[config.mk]
export PLATFORM = asap7
export DESIGN_NAME = mem_byte_responder_flat
export DESIGN_NICKNAME = d
export VERILOG_FILES = /design/src/rtl/mem_byte_responder_if.sv /design/src/rtl/mem_byte_responder.sv /design/src/flat_wrapper.sv
export SDC_FILE = /design/constraint.sdc
export NUM_CORES = 1
export LEC_CHECK = 0
export BUFFER_PORTS_ARGS = -buffer_cell BUFx4_ASAP7_75t_R
export CAP_MARGIN = 20
export CORE_ASPECT_RATIO = 1.2
export CORE_MARGIN = 1
export CORE_UTILIZATION = 50
export CORNER = BC
export CTS_BUF_LIST = BUFx4_ASAP7_75t_R
export DETAILED_ROUTE_END_ITERATION = 6
export HOLD_SLACK_MARGIN = 6.0
export PLACE_DENSITY = 0.79
export SLEW_MARGIN = 20
export SYNTH_ARGS = -nofsm -noshare
export SYNTH_HDL_FRONTEND = slang
export SYNTH_SLANG_ARGS = --single-unit
[constraint.sdc]
# times in ps, capacitances in fF
create_clock -name clk -period 190 [get_ports clk]
set_clock_uncertainty 20 [all_clocks]
set_input_delay 0 -clock clk [delete_from_list [all_inputs] [get_ports clk]]
set_output_delay 0 -clock clk [all_outputs]
set_load 5 [all_outputs]
[src/rtl/mem_byte_responder_if.sv]
// Core-side memory-stage bus between the cpu core (master) and mem_byte_responder (slave).
interface mem_byte_responder_if #(
  parameter int ADDR_WIDTH = 17,
  parameter int LEN        = 32
);
  logic [ADDR_WIDTH-1:0] addr;
  logic [LEN-1:0]        mem_write;
  logic [1:0]            mem_stage_state;
  logic [1:0]            mem_size;
  logic [LEN-1:0]        mem_read;
  logic                  mem_done;
  logic                  mem_err;

  modport master (
    output addr, mem_write, mem_stage_state, mem_size,
    input  mem_read, mem_done, mem_err
  );

  modport slave (
    input  addr, mem_write, mem_stage_state, mem_size,
    output mem_read, mem_done, mem_err
  );
endinterface

[src/rtl/mem_byte_responder.sv]
// Serializes byte/half/word core requests into little-endian single-byte RAM accesses.
// Optional MEM_ALIGN_CHECK_EN: misaligned half/word requests complete at once with mem_err.
module mem_byte_responder #(
  parameter int ADDR_WIDTH = 17,
  parameter int LEN        = 32,
  parameter int BYTE_SIZE  = 8
) (
  input  logic                  clk,
  input  logic                  rst,
  mem_byte_responder_if.slave   bus,
  output logic [ADDR_WIDTH-1:0] ram_addr,
  output logic [BYTE_SIZE-1:0]  ram_wdata,
  output logic                  ram_we,
  input  logic [BYTE_SIZE-1:0]  ram_rdata
);
  localparam int NB = LEN / BYTE_SIZE;
  localparam int CW = $clog2(NB + 1);

  typedef enum logic [1:0] {IDLE, READ, WRITE, DONE} state_t;

  state_t                state, state_nx;
  logic [CW-1:0]         cnt;
  logic [CW-1:0]         nbytes;
  logic [CW-1:0]         req_nbytes;
  logic [ADDR_WIDTH-1:0] base;
  logic [LEN-1:0]        wbuf;
  logic                  req_rd, req_wr, accept, misaligned;

  assign req_rd = (bus.mem_stage_state == 2'b01);
  assign req_wr = (bus.mem_stage_state == 2'b10);
  assign accept = (state == IDLE) && (req_rd || req_wr);

  always_comb begin
    unique case (bus.mem_size)
      2'b00:   req_nbytes = CW'(1);
      2'b01:   req_nbytes = CW'(2);
      default: req_nbytes = CW'(4);
    endcase
  end

`ifdef MEM_ALIGN_CHECK_EN
  logic err_q;

  assign misaligned = ((bus.mem_size == 2'b01) && bus.addr[0]) ||
                      (bus.mem_size[1] && (bus.addr[1:0] != 2'b00));

  always_ff @(posedge clk) begin
    if (rst)         err_q <= 1'b0;
    else if (accept) err_q <= misaligned;
  end

  assign bus.mem_err = (state == DONE) && err_q;
`else
  assign misaligned  = 1'b0;
  assign bus.mem_err = 1'b0;
`endif

  // NOTE: sequential state uses non-blocking assignments so every flop samples pre-edge values.
  always_ff @(posedge clk) begin
    if (rst) state <= IDLE;
    else     state <= state_nx;
  end

  // NOTE: every always_comb output gets a default first, so no path can infer a latch.
  always_comb begin
    state_nx = state;
    unique case (state)
      IDLE:  if (req_rd || req_wr) state_nx = misaligned ? DONE : (req_rd ? READ : WRITE);
      READ:  if (cnt == nbytes) state_nx = DONE;
      WRITE: if (cnt == nbytes - CW'(1)) state_nx = DONE;
      DONE:  state_nx = IDLE;
    endcase
  end

  // RAM side decodes only from registered state; rst gates the write strobe so an
  // abort never lands one more byte on the reset edge.
  always_comb begin
    ram_addr  = '0;
    ram_wdata = '0;
    ram_we    = 1'b0;
    if (state == WRITE || (state == READ && cnt != nbytes))
      ram_addr = base + ADDR_WIDTH'(cnt);
    if (state == WRITE) begin
      ram_we = !rst;
      for (int i = 0; i < NB; i++)
        if (cnt == CW'(i)) ram_wdata = wbuf[i*BYTE_SIZE +: BYTE_SIZE];
    end
  end

  assign bus.mem_done = (state == DONE);

  always_ff @(posedge clk) begin
    if (rst) begin
      cnt          <= '0;
      nbytes       <= '0;
      base         <= '0;
      wbuf         <= '0;
      bus.mem_read <= '0;
    end else begin
      unique case (state)
        IDLE: if (accept) begin
          base         <= bus.addr;
          wbuf         <= bus.mem_write;
          nbytes       <= req_nbytes;
          cnt          <= '0;
          bus.mem_read <= '0;
        end
        READ: begin
          // Byte k-1 returns from the RAM while cnt == k.
          for (int i = 0; i < NB; i++)
            if (cnt == CW'(i + 1)) bus.mem_read[i*BYTE_SIZE +: BYTE_SIZE] <= ram_rdata;
          if (cnt != nbytes) cnt <= cnt + CW'(1);
        end
        WRITE: cnt <= cnt + CW'(1);
        DONE:  cnt <= '0;
      endcase
    end
  end
endmodule

[src/flat_wrapper.sv]
// flat-port wrapper written by rule: the top's interface ports become plain ports
module mem_byte_responder_flat 
#(
  parameter int ADDR_WIDTH = 17,
  parameter int LEN        = 32,
  parameter int BYTE_SIZE  = 8
)
  (clk, rst, ram_addr, ram_wdata, ram_we, ram_rdata, bus_addr, bus_mem_write, bus_mem_stage_state, bus_mem_size, bus_mem_read, bus_mem_done, bus_mem_err);
  mem_byte_responder_if #(.ADDR_WIDTH(ADDR_WIDTH), .LEN(LEN)) bus_i ();
  input  logic clk;
  input  logic rst;
  output logic [ADDR_WIDTH-1:0] ram_addr;
  output logic [BYTE_SIZE-1:0] ram_wdata;
  output logic ram_we;
  input  logic [BYTE_SIZE-1:0] ram_rdata;
  input wire logic [$bits(bus_i.addr)-1:0] bus_addr;
  input wire logic [$bits(bus_i.mem_write)-1:0] bus_mem_write;
  input wire logic [$bits(bus_i.mem_stage_state)-1:0] bus_mem_stage_state;
  input wire logic [$bits(bus_i.mem_size)-1:0] bus_mem_size;
  output wire logic [$bits(bus_i.mem_read)-1:0] bus_mem_read;
  output wire logic [$bits(bus_i.mem_done)-1:0] bus_mem_done;
  output wire logic [$bits(bus_i.mem_err)-1:0] bus_mem_err;
  assign bus_i.addr = bus_addr;
  assign bus_i.mem_write = bus_mem_write;
  assign bus_i.mem_stage_state = bus_mem_stage_state;
  assign bus_i.mem_size = bus_mem_size;
  assign bus_mem_read = bus_i.mem_read;
  assign bus_mem_done = bus_i.mem_done;
  assign bus_mem_err = bus_i.mem_err;
  mem_byte_responder #(.ADDR_WIDTH(ADDR_WIDTH), .LEN(LEN), .BYTE_SIZE(BYTE_SIZE)) u_core (.clk(clk), .rst(rst), .bus(bus_i), .ram_addr(ram_addr), .ram_wdata(ram_wdata), .ram_we(ram_we), .ram_rdata(ram_rdata));
endmodule
Word level (Yosys, flattened, before mapping)
Cells that the tools add are included.
{"block": "word_totals", "out_inout_bits": 60, "input_bits": 63, "wordCells": 72, "regBits": 89}
{"block": "classes", "mux": 22, "reduce_logical": 16, "eq_ne": 22, "add_sub_neg": 3}
{"op": "two-way mux 8 bit", "n": 9}
{"op": "one-hot mux 32 bit (2 select lines)", "n": 1}
{"op": "two-way mux 32 bit", "n": 1}
{"op": "adder 17 x 3 -> 17 bit", "n": 1}
{"op": "two-way mux 17 bit", "n": 1}
{"op": "AND reduction 3 bit", "n": 5}
{"op": "!= test 2 bit, second input constant", "n": 6}
{"op": "one-hot mux 3 bit (4 select lines)", "n": 1}
{"op": "two-way mux 2 bit", "n": 4}
{"op": "one-hot mux 2 bit (4 select lines)", "n": 1}
{"op": "equality test 2 x 1 -> 1 bit, second input constant", "n": 3}
{"op": "equality test 2 bit, second input constant", "n": 3}
{"op": "equality test 3 x 2 -> 1 bit, second input constant", "n": 2}
{"op": "equality test 3 bit", "n": 2}
{"op": "two-way mux 3 bit", "n": 2}
{"op": "!= test 2 x 1 -> 1 bit, second input constant", "n": 3}
{"op": "one-hot mux 3 bit (2 select lines)", "n": 1}
{"op": "logical NOT 2 bit", "n": 2}
{"op": "AND reduction 2 bit", "n": 2}
{"op": "adder 3 x 1 -> 3 bit, second input constant", "n": 1}
{"op": "equality test 3 x 1 -> 1 bit, second input constant", "n": 1}
{"op": "equality test 3 bit, second input constant", "n": 1}
{"op": "logical NOT 3 bit", "n": 1}
{"op": "!= test 3 bit", "n": 1}
{"op": "other kinds (6)", "n": 8}

Depth between registers and ports, before layout
Gate-level depths: netlist of the first run.
{"block": "logic_depth", "ltp_word": 6, "ltp_mapped": 8, "ltp_nobuf": 5}

Worst setup path after synthesis of the first run
No wires, ideal clock.
{"block": "synth_path", "kind": "flip-flop to output port", "startpoint": "reg u_core.cnt[1]", "endpoint": "out ram_addr[9]", "required_time_ps": 170.0, "arrival_time_ps": 204.5, "path_stages_with_launch": 7, "path_slack_ps": -34.5, "path_cell_list": "DFFHQNx1 > BUFx6f > OA211x2 > OR5x1 > OR4x1 > XOR2x2 > AND2x4"}
{"block": "synth_via", "elab_chain_len": 4, "word_cells_on_any_way": 5, "cone_classes": "add/sub (1); eq/ne (1); mux (1); reduce/logical (2)"}
{"item": "start: declaration", "line_no": "mem_byte_responder.sv:22", "rtl": "logic [CW-1:0] cnt;"}
{"item": "start signal: assignment", "line_no": "mem_byte_responder.sv:112", "rtl": "if (cnt != nbytes) cnt <= cnt + CW'(1);"}
{"item": "start signal: assignment", "line_no": "mem_byte_responder.sv:114", "rtl": "WRITE: cnt <= cnt + CW'(1);"}
{"item": "parallel branches: the longest is 3 deep, another holds adder 17 x 3 -> 17 bit"}
{"item": "two-way mux 17 bit (*)", "line_no": "mem_byte_responder.sv:81", "rtl": "if (state == WRITE || (state == READ && cnt != nbytes))"}
{"item": "end: declaration", "line_no": "flat_wrapper.sv:12", "rtl": "output logic [ADDR_WIDTH-1:0] ram_addr;"}
Mark *: on every way between the ends.

Worst setup path after layout of the first run
{"block": "layout_path", "startpoint": "reg u_core.cnt[2]", "endpoint": "out ram_addr[11]"}
Same word-level chain as after synthesis.

==> results.md, run 1 <==
* DR WL/cell at 2.46 um
* Cell Area, Synth at 64.2 sq um
* Starting Density at just over 50%
* Most common cell in the netlist: DFFHQNx1
* Top FF cell, synth: DFFHQNx1
* Wire length of the first global-routing pass at around 2.8 mm
* Worst stage delay on the critical path at a little over 50 ps
* Post-synth top cells: DFFHQNx1, NAND2x1, OA211x2
* TritonCTS clock tree: done
* FILL cells at 374
* Syn Area/Cell at between 0.1 and 0.15 sq um
* Final setup viols at a little over 90
* Top cell type's share of synthesized area at between 40% and 50%
* Core box area at between 100 and 150 sq um
* Ys async rst share at 0%
* Pwr/cell area at between 20000 and 25000 nW/um^2
* Multi-input gate area at 34.0 sq um
* Clock transition at path regs at 23 ps
* Dpl hpwl at 1.08 mm
* Synth Warn # at 1
* Io pins at 123
* Storage element area at about 26 sq um
* GRT Util Overall at 12.3%
* Register area share after synthesis at 40.4%
* Final hold violation count at 0
* Tcrit/Tclk final at 149%
* Cell accounting for the most synthesized area: DFFHQNx1
* Placed cells at approximately 730
* Clock Latency Late Sink at 50 ps
* Max_cap viols at 0
* Tot Pwr at roughly 2.4 mW
* Antenna viol nets, final at 0
* Worst vdd ir at ~0.0092 V
* Largest net degree at the start of global routing at 54
* Clock sinks at 89
* Mapped Nets at ~560
* CP top delay family: simple AND/OR/NAND/NOR gates
* Routability-driven placement congestion ratio at ~0.57
* Number of DRC markers in iteration 0 at around 150
* CP cell instances: OA222x2 -> OR5x1 -> BUFx3 -> OR3x1 -> NAND2x1 -> AND3x2 -> BUFx6f
* Number of H-tree levels at 3
* Status: finished, violations left
* Pre-Repair DR Iteration Count at 4
* Failing checks: setup timing
* Clk root buf: BUFx4
* Cell variety after synth at 32
* Slew HR at approximately four fifths
* Antenna Diode Count at 0
* Synth Register Bits at between 80 and 90
* CP arrival at between 200 and 300 ps
* Worst-Margin Slew at about 59 ps
* Final WL at 2.61 mm
* Die area at 178 sq um
* Vias per cell at a little under 7
* Crit path launch type: register
* Remaining DRCs at 0
* Cell row count at 45
* WP buf/inv at 2
* GRT Residual Overflow at 0
* Via count at ~7.3k
* Worst min path class: input port to register
* Leakage at approximately 79 nW
* CTS Buffer Depth at 2
* Die width at around 12 um
* Worst-path maximum fanout at 5
* TritonCTS Buffers at 9
* Final nets at 1031
* Max Freq at ~3.5 GHz
* Worst Setup End Kind: output port
* CP required at between 150 and 200 ps
* RSZ-0062 raised after global routing: true
* Number of global-route vias before repair at ~5.9k
* Final worst-path setup slack at -93.2 ps
* Synth Instances at ~490
* CP max-delay cell: DFFHQNx1
* Area grow syn2layout at 74.6%
* Fraction of layout cells with a size suffix above 1 at 68.4%
* Die height at roughly 14 um
* Final Non-Filler Cells at roughly 1.1k
* Post-route minimum period at approximately 280 ps
* Crit Path Category: register to output port
* Count of input and output buffers at 121
* Max-slew violations at 0
* Synth top area cells: DFFHQNx1, OA211x2, NAND2x1
[flip-flops by register name (all words and copies together), names as in the netlist]
signal and flops:
u_core.bus.mem_read 32, u_core.nbytes 3, u_core.state 2, u_core.base 17, u_core.wbuf 32, u_core.cnt 3
[layout by cell type (no fill, tap or decap), types with 3 or more instances in the layout]
cell      synthesis  routed
INVx2             1       3
OA21x2           28      28
BUFx4f            1       3
NAND2x2           0       4
AND3x2            1       5
OR3x1            13      11
XOR2x2            9       9
NOR2x1           22      20
OR2x2             3       3
BUFx16f           0       3
AO32x1            3       3
BUFx2            35     298
XNOR2x2           3       3
AND2x2           27      19
BUFx3             3      53
OA211x2          53      53
INVx1            52      50
DFFHQNx1         89      88
AND3x1           29      23
OAI21x1           6       6
NAND2x1          60      56
AO21x1            4       3
BUFx4             0     104
BUFx6f            1      49
OR5x1             4       4
AND2x4            1       9
OR4x1             6       6
OAI22x1          32      32
[tightest hold or removal path, stage by stage]
cell	delay (ps)
BUFx2	11
BUFx2	12
BUFx2	11
BUFx4	16
BUFx2	14
BUFx2	20
AOI21x1	8
[routing by layer]
| layer | routed length [um] | global-route usage (%) | vias to the layer above |
|---|---|---|---|
| M1 | - | - | 2626 |
| M2 | 696 | 22.9 | 3809 |
| M3 | 1450 | 28.3 | 691 |
| M4 | 240 | 3.36 | 176 |
| M5 | 220 | 4.56 | 0 |
| M6 | 0 | 0 | 0 |
| M7 | 0 | 0 | - |
[final cells by class]
class | instances | share of cell area (%)
flip-flops and latches | 89 | 23.2
tie cells | 1 | 0.0390
clock inverters | 7 | 0.690
multi-input cells | 310 | 30.4
clock buffers | 9 | 0.820
repair buffers | 503 | 40.4
inverters | 53 | 2.17
well taps | 90 | 2.34
[cells by family (layout without fill, tap and decap cells)]
family / count (synthesis) / after routing / synth area share (%)
simple gates: 168 / 168 / 23.5
compound gates: 129 / 129 / 24.3
buf+inv: 93 / 572 / 8.43
flops: 89 / 89 / 40.4
xor+xnor: 12 / 12 / 3.00
fa+ha+maj: 1 / 1 / 0.318
other cells: 1 / 1 / 0.0682
[final timing paths]
| check | from | end | slack [ps] | cells after the start |
|---|---|---|---|---|
| worst max-delay path | u_core.cnt[2] | ram_addr[11] | -93 | 7 |
| worst min-delay path | rst | u_core.cnt[0] | 10 | 7 |
| worst max register to register | u_core.cnt[0] | u_core.bus.mem_read[0] | -37 | 8 |
| worst min register to register | u_core.bus.mem_read[5] | u_core.bus.mem_read[5] | 29 | 2 |
[where the power goes]
group	total [mW]	internal, mW	switching (mW)
registers	0.909	0.827	0.0812
clock network	0.422	0.136	0.286
logic	1.06	0.579	0.481
total	2.39	1.54	0.848
[through the flow]
step / setup slack, ps / TNS [ps] / area (sq um) / util (%) / hold slack (ps)
6_report: -93.2 / -3117 / 112 / 89.4 / 10.1
5_1_grt: -99.5 / -3353 / 112 / 89.4 / 8.17
4_1_cts: -88.0 / -2476 / 99.8 / 79.6 / -22.8
3_5_place_dp: -34.0 / -1155 / 83.8 / 66.9 / -2.30
3_3_place_gp: -32.9 / -1056 / 83.8 / 66.9 / -2.47
2_1_floorplan: -26.9 / -575 / 65.6 / - / -8.92
[timing repair]
item                                   CTS  global route
setup endpoints to repair               61           104
endpoints found under the hold margin   89            50
cloned                                   1             3
setup buffers                           12             9
resized for setup                       73            11
hold buffers                           154           144
pin swaps                               50            31
Power figures use the tool's default switching activity.
==> run 2, diff against run 1 <==
BUFFER_PORTS_ARGS = -buffer_cell BUFx2_ASAP7_75t_R   (was -buffer_cell BUFx4_ASAP7_75t_R)
==> run 2 against run 1 <==
  * Critical path depth did not move
  * Combinational power barely moved
  * Count of clock-buffer cells in the layout rose by 1
  * Global-route usage fell by 0.41 points
  * The run still ends with setup timing unresolved
  * Sequential power fell by 0.8%
  * First-iteration DRC count rose by 11%
  * Setup slack improved by 2.4 ps
  * Non-clock buffer count rose by 15
  * Final cell count rose by 1.4%
  * Register-to-register slack got worse by 18 ps
  * Total power barely moved
  * Clock power rose by 2%
==> results.md, run 2 (synthesis results as in run 1) <==
* Worst stage delay on the critical path at 51 ps (about the same)
* Pre-Repair DR Iteration Count at 4 (unchanged)
* Hold path startpoint: bus_mem_write[7]
* Leakage at 77.7 nW (-2.2%)
* Post-route cell area at 111 sq um (-0.99%)
* CP cell instances: OA222x2 -> OR5x1 -> BUFx3 -> OR3x1 -> NAND2x1 -> AND3x2 -> BUFx6f
* Max_cap viols at 0 (unchanged)
* Hold Crit Depth at 7 (unchanged)
* FF-to-FF setup slack at -55 ps (-18 ps)
* RSZ-0062 raised after global routing: true
* GRT Util Overall at 11.9% (-0.41 points)
* Max Freq at 3.56 GHz (+0.87%)
* Worst vdd ir at 0.0109 V (+18%)
* Largest net degree at the start of global routing at 52 (-3.7%)
* Final nets at 1046 (+1.5%)
* Number of DRC markers in iteration 0 at 167 (+11%)
* GRT Residual Overflow at 0 (unchanged)
* FILL cells at 375 (+0.27%)
* WP buf/inv at 2 (unchanged)
* Dpl hpwl at 1.07 mm (-0.75%)
* Tcrit/Tclk final at 148% (-1.3 points)
* Die width at 12.3 um (unchanged)
* Crit path launch type: register
* Count of input and output buffers at 121 (unchanged)
* Area grow syn2layout at 72.8%
* CTS Buffer Depth at 2 (unchanged)
* DR WL/cell at 2.35 um (-4.4%)
* Number of global-route vias before repair at 5924 (-0.25%)
* Place WS at -33.2 ps (+0.814 ps)
* DP Area at 79.9 sq um (-4.6%)
* Core box area at 125 sq um (unchanged)
* M2 WL at 655 um (-5.9%)
* Worst Setup End Kind: output port
* Number of H-tree levels at 3 (unchanged)
* Worst-path maximum fanout at 5 (unchanged)
* Clk root buf: BUFx4
* Status: finished, violations left
* CP arrival at 261 ps (-2 ps)
* Io pins at 123 (unchanged)
* Pwr/cell area at 21500 nW/um^2 (+1.0%)
* Commonest non-fill, non-tap cell in the layout: BUFx2
* Antenna viol nets, final at 0 (unchanged)
* Remaining DRCs at 0 (unchanged)
* Hold Path End: u_core.wbuf[7]
* Die height at 14.4 um (unchanged)
* Commonest non-fill, non-tap cells in the layout: BUFx2, DFFHQNx1, BUFx3, OA211x2
* Antenna Diode Count at 0 (unchanged)
* R2r startpoint: u_core.cnt[0]
* Final WL at 2.53 mm (-3.0%)
* Reg2Reg Depth at 9 (+1)
* Fraction of layout cells with a size suffix above 1 at 69.4% (+0.99 points)
* Slew HR at 80.5% (-0.99 points)
* Final worst-path setup slack at -90.7 ps (+2.45 ps)
* Starting Density at 51.2% (unchanged)
* Final hold violation count at 0 (unchanged)
* Vias per cell at 6.79 (-1.2%)
* Clock sinks at 89 (unchanged)
* Cell row count at 45 (unchanged)
* Failing checks: setup timing
* Crit Path Category: register to output port
* Wire length of the first global-routing pass at 2.75 mm (-2.9%)
* DR WL M4 at 244 um (+1.7%)
* Post-route minimum period at 281 ps (-2.45 ps)
* CP top delay family: simple AND/OR/NAND/NOR gates
* CP required at 170 ps (about the same)
* Max-slew violations at 0 (unchanged)
* Worst min path class: input port to register
* Largest regs: u_core.bus.mem_read (32), u_core.wbuf (32), u_core.base (17)
* TritonCTS Buffers at 9 (unchanged)
* M3 routed WL at 1.43 mm (-1.4%)
* RR Endpoint: u_core.bus.mem_read[7]
* Clock transition at path regs at 24 ps (about the same)
* Via count at 7316 (+0.19%)
* Die area at 178 sq um (unchanged)
* Clock Latency Late Sink at 51 ps (+2 ps)
* Routability-driven placement congestion ratio at 0.582 (+1.6%)
* TritonCTS clock tree: done
* Hold WS at 7.07 ps (-3.07 ps)
* CP max-delay cell: DFFHQNx1
* Final setup viols at 86 (-5.5%)
* Worst-Margin Slew at 62.5 ps (+3.18 ps)
[run 2: repair_timing]
item / CTS / global route
pin swaps: 47 / 44
hold buffers: 153 / 156
hold endpoints to repair: 89 / 54
endpoints found under the setup margin: 61 / 76
setup buffers: 13 / 13
resized for setup: 99 / 18
cloned: 1 / 4
[run 2: final cells by class]
| cell class | count | area (sq um) | share of cell area (%) |
|---|---|---|---|
| tie | 1 | 0.0437 | 0.0394 |
| clock inverter | 6 | 0.729 | 0.657 |
| sequential | 89 | 26.0 | 23.4 |
| multi-input combinational | 310 | 34.3 | 31.0 |
| inverter | 53 | 2.42 | 2.18 |
| timing repair buffer | 518 | 43.8 | 39.5 |
| clock buffer | 10 | 1.02 | 0.920 |
| tap | 90 | 2.62 | 2.37 |
[run 2: power by group]
| part | internal, mW | total [mW] | switching (mW) |
|---|---|---|---|
| Sequential | 0.827 | 0.902 | 0.0756 |
| Combinational | 0.573 | 1.06 | 0.483 |
| Clock | 0.147 | 0.432 | 0.285 |
[run 2: worst max path at each step]
stage | from | end | cells past startpoint
2_1_floorplan | u_core.cnt[1] | ram_addr[9] | 6
3_3_place_gp | u_core.cnt[2] | ram_addr[11] | 7
3_5_place_dp | u_core.cnt[2] | ram_addr[14] | 6
4_1_cts | u_core.cnt[1] | ram_addr[9] | 6
5_1_grt | u_core.cnt[2] | ram_addr[11] | 7
6_report | u_core.cnt[2] | ram_addr[11] | 7
[run 2: worst register-to-register path, stage delays in order, from the launching register on]
cell	delay (ps)
DFFHQNx1	50
BUFx3	22
BUFx6f	14
BUFx6f	14
BUFx6f	15
BUFx6f	12
OR5x1	37
BUFx6f	22
OAI22x1	13
AND2x2	17
[run 2: layer usage]
| metal | vias up | part of all wire (%) | track usage, % |
|---|---|---|---|
| M1 | 2656 | - | - |
| M2 | 3824 | 26 | 22.7 |
| M3 | 666 | 57 | 27.3 |
| M4 | 168 | 9.6 | 3.47 |
| M5 | 2 | 7.9 | 3.76 |
| M6 | 0 | 0 | 0 |
| M7 | - | 0 | 0 |
[run 2: metrics by stage]
step	util, %	total power [mW]	TNS, ps	instances
final	88.5	2.39	-3526	1077
after global placement	63.8	1.62	-941	724
after detailed placement	63.8	1.63	-1106	724
after CTS	77.2	2.15	-2671	907
after global routing	88.5	2.42	-3729	1077
after floorplan	-	1.45	-575	493
==> run 3, diff against run 2 <==
GPL_TIMING_DRIVEN = 0   (was not set)
SKIP_LAST_GASP = 1   (was not set)
TNS_END_PERCENT = 20   (was not set)
==> run 3 against run 2 <==
  * The flow still finishes with violations (setup timing)
  * Maximum frequency increased by 0.44%
  * Global-route usage down 0.66 points
  * Final area is 7.0% lower
  * Critical path depth rose by 1
  * Critical endpoint unchanged
  * Largest power group is now sequential cells
==> results.md, run 3 (synthesis results as in run 1) <==
* Status: finished, violations left
* Failing checks: setup timing
* Pwr/cell area at 21300 nW/um^2 (-1.1%)
* Die area at 178 sq um (unchanged)
* Grt M3 use at 25.2% (-2.1 points)
* Commonest non-fill, non-tap cell in the layout: BUFx2
* Worst vdd ir at 0.00892 V (-18%)
* Max_cap viols at 0 (unchanged)
* Core box area at 125 sq um (unchanged)
* Tot Pwr at 2.20 mW (-8.1%)
* Placed cells at 703 (-2.9%)
* Wire length of the first global-routing pass at 2.60 mm (-5.6%)
* Hold path startpoint: bus_mem_stage_state[1]
* Max Freq at 3.58 GHz (+0.44%)
* Worst Setup End Kind: output port
* Antenna Diode Count at 0 (unchanged)
* Starting Density at 51.2% (unchanged)
* Die height at 14.4 um (unchanged)
* Number of global-route vias before repair at 5599 (-5.5%)
* RSZ-0062 raised after global routing: true
* Hold WS at 6.89 ps (-0.183 ps)
* M2 WL at 635 um (-3.1%)
* TritonCTS clock tree: done
* Reg2Reg Depth at 8 (-1)
* Hold Crit Depth at 5 (-2)
* Pre-Repair DR Iteration Count at 4 (unchanged)
* CTS Buffer Depth at 2 (unchanged)
* Worst-Margin Slew at 74.1 ps (+11.6 ps)
* Hold Path End: u_core.base[1]
* CP required at 170 ps (about the same)
* Worst-path maximum fanout at 5 (unchanged)
* Largest regs: u_core.bus.mem_read (32), u_core.wbuf (32), u_core.base (17)
* Largest net degree at the start of global routing at 16 (-69%)
* Clock sinks at 89 (unchanged)
* GRT Residual Overflow at 0 (unchanged)
* Final nets at 1014 (-3.1%)
* Tcrit/Tclk final at 147% (-0.65 points)
* Storage element area at 26.0 sq um (unchanged)
* Commonest non-fill, non-tap cells in the layout: BUFx2, DFFHQNx1, NAND2x1, OA211x2, INVx1
* CP arrival at 260 ps (about the same)
* Routability-driven placement congestion ratio at 0.552 (-5.1%)
* FF-to-FF setup slack at -47 ps (+8 ps)
* Antenna viol nets, final at 0 (unchanged)
* Final setup viols at 110 (+28%)
* Die width at 12.3 um (unchanged)
* DR WL M4 at 228 um (-6.6%)
* Via count at 7009 (-4.2%)
* Cell row count at 45 (unchanged)
* Vias per cell at 6.71 (-1.3%)
* Gr busiest metal: M3
* Number of H-tree levels at 3 (unchanged)
* Clk root buf: BUFx4
* R2r startpoint: u_core.cnt[2]
* GRT Util Overall at 11.2% (-0.66 points)
* Clock transition at path regs at 22 ps (-2 ps)
* Post-route minimum period at 280 ps (-1.23 ps)
* Area grow syn2layout at 60.7%
* Place WS at -50.1 ps (-16.9 ps)
* FILL cells at 463 (+23%)
* Io pins at 123 (unchanged)
* Final Non-Filler Cells at 1045 (-3.0%)
* Fraction of layout cells with a size suffix above 1 at 66.6% (-2.8 points)
* Slew HR at 76.8% (-3.6 points)
* Count of input and output buffers at 120 (-0.83%)
* TritonCTS Buffers at 9 (unchanged)
* Leakage at 66.9 nW (-14%)
* Number of DRC markers in iteration 0 at 125 (-25%)
* M3 routed WL at 1.23 mm (-14%)
* Dpl hpwl at 1.09 mm (+1.7%)
* Crit path launch type: register
* Crit Path Category: register to output port
* Max-slew violations at 0 (unchanged)
* DR WL/cell at 2.15 um (-8.6%)
* M4 Resource Use GR at 2.86% (-0.61 points)
* Clock Latency Late Sink at 50 ps (-2 ps)
* RR Endpoint: u_core.bus.mem_read[8]
* M2 Track Usage GR at 22.2% (-0.47 points)
* Final hold violation count at 0 (unchanged)
* Worst min path class: input port to register
* Remaining DRCs at 0 (unchanged)
* Final worst-path setup slack at -89.5 ps (+1.23 ps)
* Multi-input gate area at 33.2 sq um (-3.4%)
* Final WL at 2.24 mm (-11%)
==> run 3: cell count changes in the layout (fill, tap and decap cells not counted), moves of 5 or more <==
cell	delta
NAND2x2	-6
AND2x2	+5
AND2x4	-5
AND3x1	+6
BUFx3	-22
BUFx2	+28
AND3x2	-5
NAND2x1	+6
BUFx6f	-34
==> run 3: per-layer routing <==
metal  vias up  part of all wire (%)
M1        2593                     -
M2        3638                    28
M3         629                    55
M4         149                    10
M5           0                   6.9
M6           0                     0
M7           -                     0
==> run 3: worst max path at each step <==
| stage | start | end | slack [ps] | cells past startpoint |
|---|---|---|---|---|
| CTS | u_core.cnt[1] | ram_addr[11] | -91 | 8 |
| global placement | u_core.cnt[1] | ram_addr[9] | -49 | 7 |
| finish | u_core.cnt[1] | ram_addr[11] | -90 | 8 |
| global route | u_core.cnt[2] | ram_addr[11] | -93 | 8 |
| floorplan | u_core.cnt[1] | ram_addr[9] | -27 | 6 |
| detailed placement | u_core.cnt[1] | ram_addr[9] | -50 | 7 |
==> run 3: report_power, final <==
part,leakage [nW],internal (mW),switching (mW)
logic,51.2,0.438,0.422
registers,14.5,0.827,0.0809
clock network,1.15,0.147,0.282
total,66.9,1.41,0.784
==> run 3: worst max-delay path, stage by stage (launching register included) <==
cell and delay, ps:
DFFHQNx1 41, BUFx6f 17, OA211x2 26, OR5x1 34, BUFx3 19, OR3x1 26, NAND2x1 10, AND3x1 19
BUFx3 17
==> run 3: repair_timing <==
item                                    in CTS  in global routing
setup buffers                               15                  2
hold buffers                               148                161
gates resized for setup                     52                 12
endpoints found under the hold margin       89                 60
gates cloned                                 0                  1
endpoints found under the setup margin     109                111
pin swaps                                   18                 10
==> run 3: area by class of cell <==
class,count,share of cell area [%]
plain buffers,40,3.54
inverters,53,2.35
flip-flops and latches,89,25.2
multi-input cells,310,32.2
well taps,90,2.55
repair buffers,446,32.7
clock inverters,6,0.509
tie cells,1,0.0424
clock buffers,10,0.990
==> run 3: stage by stage <==
stage	util (%)	TNS, ps	area (sq um)
2_1_floorplan	-	-855	64.7
3_3_place_gp	60.7	-2296	76.0
3_5_place_dp	60.7	-2455	76.0
4_1_cts	72.5	-3405	90.9
5_1_grt	82.3	-4389	103
6_report	82.3	-4061	103
